## src/rtl/mealy_seq_detect.sv

```systemverilog
// Parametrised Mealy serial pattern detector with run-time pattern reload,
// overlapping / non-overlapping modes and a saturating match counter.
module mealy_seq_detect #(
    parameter int unsigned      LEN     = 4,
    parameter logic [LEN-1:0]   PATTERN = 4'b1101,
    parameter int unsigned      OVERLAP = 1,
    parameter int unsigned      CNT_W   = 8
) (
    input  logic             clk,
    input  logic             reset,
    input  logic             x,
    input  logic             en,
    input  logic             load,
    input  logic [LEN-1:0]   pat_in,
    input  logic             clr_cnt,
    output logic             found,
    output logic             found_q,
    output logic [CNT_W-1:0] match_cnt,
    output logic [4:0]       state
);

    localparam int unsigned HW      = LEN + 1;
    localparam logic [4:0]  ST_IDLE = 5'd0;
    localparam logic [4:0]  ST_LAST = 5'(LEN - 1);

    logic [LEN-1:0]   pattern;
    logic [LEN-1:0]   pattern_d;
    logic [4:0]       state_d;
    logic [4:0]       fallback;
    logic [4:0]       shamt;
    logic [HW-1:0]    hist;
    logic [HW-1:0]    pfx;
    logic [HW-1:0]    msk;
    logic [CNT_W-1:0] cnt_d;

    assign found = en & ~load & (state == ST_LAST) & (x == pattern[0]);

    // History is implied by the state: the first 'state' pattern bits, then x.
    // Pick the longest suffix of it (capped at LEN-1) that is a pattern prefix.
    always_comb begin
        shamt    = 5'(LEN) - state;
        hist     = {pattern >> shamt, x};
        fallback = ST_IDLE;
        pfx      = '0;
        msk      = '0;
        for (int j = 1; j < int'(LEN); j++) begin
            pfx = HW'(pattern >> (int'(LEN) - j));
            msk = HW'((1 << j) - 1);
            if ((5'(j) <= state + 5'd1) && ((hist & msk) == pfx)) begin
                fallback = 5'(j);
            end
        end
    end

    // Next-state, pattern and counter selection.
    always_comb begin
        state_d   = state;
        pattern_d = pattern;
        cnt_d     = match_cnt;
        if (load) begin
            pattern_d = pat_in;
            state_d   = ST_IDLE;
        end else if (en) begin
            state_d = (found && (OVERLAP == 0)) ? ST_IDLE : fallback;
        end
        if (clr_cnt) begin
            cnt_d = '0;
        end else if (found && (match_cnt != '1)) begin
            cnt_d = match_cnt + CNT_W'(1);
        end
    end

    always_ff @(posedge clk or negedge reset) begin
        if (!reset) begin
            state     <= ST_IDLE;
            pattern   <= PATTERN;
            match_cnt <= '0;
            found_q   <= 1'b0;
        end else begin
            state     <= state_d;
            pattern   <= pattern_d;
            match_cnt <= cnt_d;
            found_q   <= found;
        end
    end

endmodule

```

## config.mk

```make
export PLATFORM = asap7
export DESIGN_NAME = mealy_seq_detect
export DESIGN_NICKNAME = d
export VERILOG_FILES = /design/src/rtl/mealy_seq_detect.sv
export SDC_FILE = /design/constraint.sdc
export NUM_CORES = 1
export LEC_CHECK = 0
export ABC_AREA = 1
export BUFFER_PORTS_ARGS = -buffer_cell BUFx2_ASAP7_75t_R
export CAP_MARGIN = 20
export CORE_MARGIN = 3
export CORE_UTILIZATION = 30
export CORNER = BC
export DETAILED_ROUTE_END_ITERATION = 10
export PLACE_DENSITY = 0.61
export RECOVER_POWER = 50
export SLEW_MARGIN = 30
export SYNTH_ARGS = -nofsm -noshare
export SYNTH_HDL_FRONTEND = slang
export SYNTH_SLANG_ARGS = --single-unit
```

## constraint.sdc

```tcl
# times in ps, capacitances in fF
create_clock -name clk -period 210 [get_ports clk]
set_input_delay 21 -clock clk [delete_from_list [all_inputs] [get_ports clk]]
set_output_delay 21 -clock clk [all_outputs]
set_load 10 [all_outputs]
```

==> results_dict.tcl, run 1 <==
set metrics [dict create \
    status "completed" \
    max-slew-margin-rel_pct 81.9 \
    clock_sinks 15 \
    yosys.cell_count.top_type "INVx1" \
    yosysSeqAreaShare_pct 36.4 \
    async_flop_share_pct 100 \
    final_max_slew_viol_count 0 \
    grt_usage_pct 2.31 \
    ys_top_cells_by_count "INVx1 (17), NOR2x1 (16), DFFASRHQNx1 (15), OAI21x1 (14), AOI21x1 (12)" \
    startpoint "pattern[0]$_DFFE_PN1P_" \
    max-clock-path-buffers 2 \
    drcViolationCount 0 \
    port_buffers 21 \
    area_growth_pct 24.2 \
    synth_top_area_share_pct 36.4 \
    dr.first_iter.drc_count 20 \
    dr_wl_m3_um 156 \
    ant_nets 0 \
    grt_pass1_wl_um 525 \
    syn_avg_cell_area_um2 0.130 \
    worstMarginPinSlew_ps 57.9 \
    cp.arrival_ps 173 \
    critical_path.max_fanout 5 \
    ys_types 25 \
    start_util_pct 32.2 \
    hp-class "primary input to async pin" \
    yosys.area_share.simple_pct 25.1 \
    postSynthCellCount 120 \
    cts_made_buffers 3 \
    die_w_um 13.2 \
    core-area_um2 48.5 \
    drtPass1Iterations 2 \
    clk-insertion-delay-late_ps 33 \
    skew_ps 2.29 \
    maxUsedRoutingLayer "M5" \
    ctsHtreeMaxLevel 1 \
    finalNetCount 171 \
    vdd_drop_max_mv 1.95 \
    cts_root_buf "BUFx2" \
    grt_pass1_vias 1061 \
    n_antenna_cell 0 \
    drive_gt1_share_pct 30.6 \
    finalSetupTns_ps 0 \
    start_kind "register" \
    synth_xor_area_share_pct 2.15 \
    fp.dieH_um 13.2 \
    route.m4.wl_um 32 \
    vias 1036 \
    leakagePower_nw 8.74 \
    critical_path_required_ps 189 \
    cts_resized 0 \
    gp_congestion 0.476 \
    grt_overflow_total 0 \
    die_area_um2 175 \
    finalHoldViolations 0 \
    min_period_over_period_pct 92.3 \
    hpwl_um 266 \
    power.total_mw 0.190 \
    power_density_mw_per_mm2 9790 \
    maxCapViolCount 0 \
    synthFlopType "DFFASRHQNx1" \
    wl_per_cell_um 1.50 \
    reg2reg_from "match_cnt[0]$_DFFE_PN0P_" \
    synthAdderAreaFrac_pct 0 \
    critPathCaptureType "output port" \
    synthesis.area_um2 15.6 \
    pin_count 25 \
    synth_comb_area_leader "simple AND/OR/NAND/NOR gates" \
    path_clk_slew_ps 23 \
    tritoncts "done" \
    wl_m2_um 104 \
    grt_max_degree 16 \
    yosys-top-cells-area "DFFASRHQNx1 (36%), OAI21x1 (10%), AOI21x1 (9.0%)" \
    yosys_warnings 1 \
    yosys_register_bits 15 \
    vias_per_cell 4.93 \
    max_freq_ghz 5.16 \
    wl_um 314 \
    synth_compound_area_share_pct 24.3 \
    period_needed_ps 194 \
    path_class "register to output port" \
    yosysTopAreaCell "DFFASRHQNx1" \
    num_rows 25 \
    grt_setup_unrepaired "no" \
    finalSetupViolCount 0 \
]
==> registers in the layout, summed over array words and instances (netlist names) <==
signal and flops:
match_cnt 8, found_q 1, state 2, pattern 4
==> final timing paths <==
check	cells past startpoint	slack (ps)	endpoint
max in group asynchronous	2	177	pattern[3]$_DFFE_PN1P_
worst max register to register	6	25	match_cnt[2]$_DFFE_PN0P_
worst min register to register	1	48	match_cnt[7]$_DFFE_PN0P_
min in group clk	3	3	match_cnt[7]$_DFFE_PN0P_
worst max-delay path	3	16	found
worst min-delay path	2	1	match_cnt[5]$_DFFE_PN0P_
==> repair_timing <==
item	4_1_cts	5_1_grt
hold buffers	6	0
setup endpoints to repair	0	0
endpoints found under the hold margin	20	0
setup buffers	0	0
==> metal layers <==
layer  vias to the layer above  track usage (%)
M6                           0                0
M5                           0             1.48
M2                         554             4.25
M4                          16             1.05
M7                           -                0
M1                         428                -
M3                          38             4.54
==> layout by cell type, fill, tap and decap left out, drive strengths merged, types with 2 or more instances in the layout <==
cell,instances
XOR2,2
AOI21,12
TIELO,3
NAND3,2
BUF,31
INV,23
TIEHI,15
NOR2,24
AO21,6
OAI21,14
NAND2,6
DFFASRHQN,15
==> critical path, stage by stage (launching register included) <==
cell and delay, ps:
DFFASRHQNx1 51, XOR2x1 18, AND3x1 35, BUFx2 33
==> logic make-up (layout without fill, tap and decap cells) <==
kind of cell / after synthesis / in the layout
and+or+nand+nor: 37 / 37
DFF: 15 / 15
xor gates and xnor gates: 2 / 2
AOI/OAI and AO/OA: 34 / 34
other: 2 / 18
buffers and inverters: 30 / 54
==> cell type report <==
class	count	area (µm²)
inverters	22	1.05
clock inverters	1	0.0875
clock buffers	3	0.219
flip-flops and latches	15	5.69
tie cells	18	0.787
fillers	259	29.1
well taps	50	1.46
multi-input cells	73	8.06
repair buffers	28	2.06
==> report_power, final <==
part | leakage (nW) | internal (mW) | switching [mW]
logic | 6.98 | 0.0182 | 0.0322
clock network | 0.196 | 0.0225 | 0.0412
registers | 1.56 | 0.0696 | 0.00620
total | 8.74 | 0.110 | 0.0796
==> stage by stage <==
step	cells	area, µm²	hold slack (ps)	setup WS, ps	util (%)
detailed placement	200	18.7	27.6	27.9	38.5
CTS	210	19.4	1.21	13.6	40.0
finish	210	19.4	1.25	16.2	40.0
global route	210	19.4	2.01	8.01	40.0
floorplan	136	16.3	-4.79	20.7	-
global placement	200	18.7	27.4	31.3	38.5
Power figures use the tool's default switching activity.
==> run 2, diff against run 1 <==
--- a/config.mk
+++ b/config.mk
@@ -7,13 +7,14 @@
 export LEC_CHECK = 0
 export ABC_AREA = 1
 export BUFFER_PORTS_ARGS = -buffer_cell BUFx2_ASAP7_75t_R
-export CAP_MARGIN = 20
+export CAP_MARGIN = 30
 export CORE_MARGIN = 3
 export CORE_UTILIZATION = 30
 export CORNER = BC
 export DETAILED_ROUTE_END_ITERATION = 10
 export PLACE_DENSITY = 0.61
 export RECOVER_POWER = 50
+export SETUP_SLACK_MARGIN = 30.0
 export SLEW_MARGIN = 30
 export SYNTH_ARGS = -nofsm -noshare
 export SYNTH_HDL_FRONTEND = slang
==> results_dict.tcl, run 2 (synthesis gave the netlist of run 1 again) <==
set metrics [dict create \
    status "completed" \
    finalHoldViolations 0 \
    ctsHtreeMaxLevel 1 \
    vdd_drop_max_mv 2.06 \
    hp-class "primary input to async pin" \
    max_freq_ghz 5.48 \
    critical_path.max_fanout 5 \
    vias 1065 \
    rr_worst_depth 7 \
    finalNetCount 176 \
    critical_path_required_ps 189 \
    wl_per_cell_um 1.46 \
    num_rows 25 \
    grt_overflow_total 0 \
    ant_nets 0 \
    min_period_over_period_pct 86.9 \
    period_needed_ps 182 \
    final_max_slew_viol_count 0 \
    cts_root_buf "BUFx2" \
    route.m4.wl_um 25 \
    slowest_stage "DFFASRHQNx1" \
    grt_setup_unrepaired "no" \
    fin_util_pct 41.7 \
    gp_congestion 0.468 \
    path_depth 3 \
    fp.dieH_um 13.2 \
    skew_ps 2.49 \
    vias_per_cell 4.95 \
    core-area_um2 48.5 \
    layout_common_cells "BUFx2 (31), INVx1 (16), DFFASRHQNx1 (15), TIEHIx1 (15)" \
    dr.first_iter.drc_count 9 \
    clk-insertion-delay-late_ps 32 \
    cp.arrival_ps 161 \
    regMostFlops "match_cnt" \
    pin_count 25 \
    path_clk_slew_ps 20 \
    finalSetupTns_ps 0 \
    cp_slowest_stage_delay_ps 48 \
    start_kind "register" \
    crit_chain "XOR2x1, AND3x1, BUFx4f" \
    path_buf_inv 1 \
    port_buffers 21 \
    dr_wl_m3_um 153 \
    wl_um 313 \
    worstMarginPinSlew_ps 53.6 \
    drive_gt1_share_pct 35.8 \
    largestRegisters "match_cnt: 8 flops, pattern: 4 flops, state: 2 flops" \
    die_w_um 13.2 \
    final_common_cell "BUFx2" \
    max-clock-path-buffers 2 \
    drcViolationCount 0 \
    power_density_mw_per_mm2 9320 \
    maxCapViolCount 0 \
    die_area_um2 175 \
    n_antenna_cell 0 \
    wl_m2_um 109 \
    start_util_pct 32.2 \
    max-slew-margin-rel_pct 83.3 \
    cts_made_buffers 3 \
    path_class "register to output port" \
    area_growth_pct 29.5 \
    finalSetupViolCount 0 \
    crit_family "flip-flops" \
    grt_max_degree 16 \
    tritoncts "done" \
    leakagePower_nw 9.62 \
    critPathCaptureType "output port" \
    hpwl_um 268 \
    grt_pass1_vias 1070 \
    grt_usage_pct 2.30 \
    clock_sinks 15 \
    grt_pass1_wl_um 518 \
    largest_register_ffs 8 \
    drtPass1Iterations 3 \
]
-- run 2: changes by cell type in the layout (fill, tap and decap cells not counted), sizes merged --
cell,before,now
BUF,31,37
INV,23,22
-- run 2: worst paths after layout --
| kind | slack, ps | end | startpoint |
|---|---|---|---|
| worst min-delay path | 3 | match_cnt[2]$_DFFE_PN0P_ | reset |
| min in group clk | 5 | match_cnt[7]$_DFFE_PN0P_ | clr_cnt |
| worst max register to register | 37 | match_cnt[1]$_DFFE_PN0P_ | match_cnt[0]$_DFFE_PN0P_ |
| worst min register to register | 47 | match_cnt[7]$_DFFE_PN0P_ | match_cnt[7]$_DFFE_PN0P_ |
| worst max-delay path | 28 | found | pattern[0]$_DFFE_PN1P_ |
| max in group asynchronous | 175 | pattern[0]$_DFFE_PN1P_ | reset |
-- run 2: repair_timing --
action,in CTS,in global routing
gates resized for setup,2,5
pin swaps,0,5
hold endpoints to repair,20,0
hold buffers,6,0
setup buffers,2,3
gates cloned,0,0
endpoints found under the setup margin,7,8
-- run 2: power breakdown --
| part | switching (mW) | internal (mW) |
|---|---|---|
| logic | 0.0334 | 0.0196 |
| registers | 0.00558 | 0.0698 |
| clock network | 0.0347 | 0.0254 |
| total | 0.0737 | 0.115 |
-- run 2: per-stage QoR --
stage               instances  power (mW)  area (µm²)  hold WS [ps]  worst slack, ps
floorplan                 136       0.120        16.5         -4.79             33.6
global placement          200       0.126        18.8          27.4             31.0
detailed placement        200       0.126        18.8          27.5             29.4
CTS                       212       0.190        19.7          2.93             28.9
global route              215       0.196        20.2          1.67             21.5
finish                    215       0.189        20.2          2.82             27.5
-- run 2: final cells by class --
type                    count  area, µm²
flip-flops and latches     15       5.69
repair buffers             33       2.58
multi-input cells          73       8.37
inverters                  22       1.06
clock buffers               4      0.292
well taps                  50       1.46
fillers                   251       28.2
tie cells                  18      0.787
-- run 2: metal layers --
layer,share of wire (%),up-vias,GRT usage (%)
M6,0,0,0
M5,7.7,0,1.48
M1,-,438,-
M3,49,39,4.39
M2,35,572,4.47
M7,0,-,0
M4,8.0,16,0.940
-- run 2: worst register-to-register path: stages (launching register included) --
cell         delay [ps]
DFFASRHQNx1          52
NOR2x2               21
NAND2x2              14
NOR2x2               12
NAND3x1               9
OAI21x1              28
OAI21x1              15
NOR2x2                8
==> run 3, diff against run 2 <==
--- a/config.mk
+++ b/config.mk
@@ -13,7 +13,7 @@
 export CORNER = BC
 export DETAILED_ROUTE_END_ITERATION = 10
 export PLACE_DENSITY = 0.61
-export RECOVER_POWER = 50
+export RECOVER_POWER = 100
 export SETUP_SLACK_MARGIN = 30.0
 export SLEW_MARGIN = 30
 export SYNTH_ARGS = -nofsm -noshare
==> results_dict.tcl, run 3 (synthesis gave the netlist of run 1 again) <==
set metrics [dict create \
    max_freq_ghz 5.48 \
    grt_max_degree 16 \
    finalSetupViolCount 0 \
    gp_congestion 0.468 \
    final_max_slew_viol_count 0 \
    cp_slowest_stage_delay_ps 48 \
    vias 1063 \
    regMostFlops "match_cnt" \
    path_buf_inv 1 \
    drtPass1Iterations 3 \
    core-area_um2 48.5 \
    critical_path_required_ps 189 \
    grt_pass1_vias 1070 \
    path_class "register to output port" \
    crit_chain "XOR2x1, AND3x1, BUFx4f" \
    dr.first_iter.drc_count 9 \
    largestRegisters "match_cnt: 8 flops, pattern: 4 flops, state: 2 flops" \
    r2r-end "match_cnt[1]$_DFFE_PN0P_" \
    instances_no_fill 215 \
    num_rows 25 \
    cts_root_buf "BUFx2" \
    grt_overflow_total 0 \
    clk-insertion-delay-late_ps 32 \
    reg2reg_setup_slack_ps 32 \
    max-clock-path-buffers 2 \
    port_buffers 21 \
    layout_common_cells "BUFx2 (34), INVx1 (19), DFFASRHQNx1 (15), TIEHIx1 (15)" \
    die_area_um2 175 \
    grt_pass1_wl_um 518 \
    fp.dieH_um 13.2 \
    hpwl_um 268 \
    status "completed" \
    period_needed_ps 182 \
    reg2reg_from "match_cnt[4]$_DFFE_PN0P_" \
    maxCapViolCount 0 \
    min_period_over_period_pct 86.9 \
    hp-class "primary input to async pin" \
    start_util_pct 32.2 \
    area_growth_pct 28.9 \
    placed_area_um2 18.8 \
    vdd_drop_max_mv 2.06 \
    drcViolationCount 0 \
    power.total_mw 0.188 \
    n_antenna_cell 0 \
    power_density_mw_per_mm2 9330 \
    vias_per_cell 4.94 \
    rr_worst_depth 7 \
    ctsHtreeMaxLevel 1 \
    postLayoutCellArea_um2 20.1 \
    grt_setup_unrepaired "no" \
    finalSetupTns_ps 0 \
    skew_ps 2.49 \
    critical_path.max_fanout 5 \
    path_clk_slew_ps 20 \
    fillers 251 \
    tritoncts "done" \
    final_common_cell "BUFx2" \
    slowest_stage "DFFASRHQNx1" \
    placed_cells 200 \
    worstMarginPinSlew_ps 53.6 \
    cp.arrival_ps 161 \
    critPathCaptureType "output port" \
    grt_usage_pct 2.30 \
    die_w_um 13.2 \
    wl_um 314 \
    start_kind "register" \
    finalNetCount 176 \
    clock_sinks 15 \
    ant_nets 0 \
    finalHoldViolations 0 \
    largest_register_ffs 8 \
    cts_made_buffers 3 \
    leakagePower_nw 9.42 \
    max-slew-margin-rel_pct 83.3 \
    pin_count 25 \
    drive_gt1_share_pct 33.9 \
    crit_family "flip-flops" \
    wl_per_cell_um 1.46 \
]
-- run 3: changes by cell type in the layout (fill, tap and decap cells not counted) --
cell,before,now
INVx1,16,19
BUFx3,4,1
BUFx2,31,34
INVx2,5,2
-- run 3: timing repair --
item | in CTS | in global routing
endpoints found under the setup margin | 7 | 8
pin swaps | 0 | 5
hold buffers | 6 | 0
endpoints found under the hold margin | 20 | 0
resized for setup | 2 | 5
setup buffers | 2 | 3
-- run 3: how the worst max path moves through the flow --
stage	from	to	slack, ps	cells after the start
after floorplan	match_cnt[4]$_DFFE_PN0P_	match_cnt[1]$_DFFE_PN0P_	34	6
after global placement	state[0]$_DFFE_PN0P_	match_cnt[2]$_DFFE_PN0P_	31	6
after detailed placement	match_cnt[0]$_DFFE_PN0P_	match_cnt[3]$_DFFE_PN0P_	29	7
after CTS	pattern[0]$_DFFE_PN1P_	found	29	3
after global routing	pattern[0]$_DFFE_PN1P_	found	21	3
final	pattern[0]$_DFFE_PN1P_	found	28	3
-- run 3: metal layers --
layer  wire [µm]  up-vias  global-route usage, %
M2           109      570                   4.47
M3           153       39                   4.39
M6             0        0                      0
M1             -      438                      -
M5            24        0                   1.48
M4            25       16                  0.940
M7             0        -                      0
-- run 3: worst reg2reg max path: stages (launching register included) --
cell,delay (ps)
DFFASRHQNx1,52
INVx1,22
NAND3x2,24
NOR3x1,17
AOI21x1,12
BUFx6f,17
AOI21x1,12
NOR2x2,8
-- run 3: power breakdown --
part | switching, mW | internal [mW] | total [mW]
sequential | 0.00554 | 0.0698 | 0.0753
clock | 0.0347 | 0.0254 | 0.0602
combinational | 0.0333 | 0.0193 | 0.0526
total | 0.0736 | 0.114 | 0.188
-- run 3: metrics by stage --
stage | utilization [%] | setup slack (ps) | hold WS [ps]
6_report | 41.6 | 27.5 | 2.82
5_1_grt | 41.6 | 21.5 | 1.67
4_1_cts | 40.7 | 28.9 | 2.93
3_5_place_dp | 38.8 | 29.4 | 27.5
3_3_place_gp | 38.8 | 31.0 | 27.4
2_1_floorplan | - | 33.6 | -4.79
-- run 3: final cells by class --
type / count / area, µm² / share of cell area [%]
inverter: 22 / 1.02 / 5.07
clock buffer: 4 / 0.292 / 1.45
tap: 50 / 1.46 / 7.24
multi-input combinational: 73 / 8.37 / 41.5
tie: 18 / 0.787 / 3.91
sequential: 15 / 5.69 / 28.2
timing repair buffer: 33 / 2.54 / 12.6
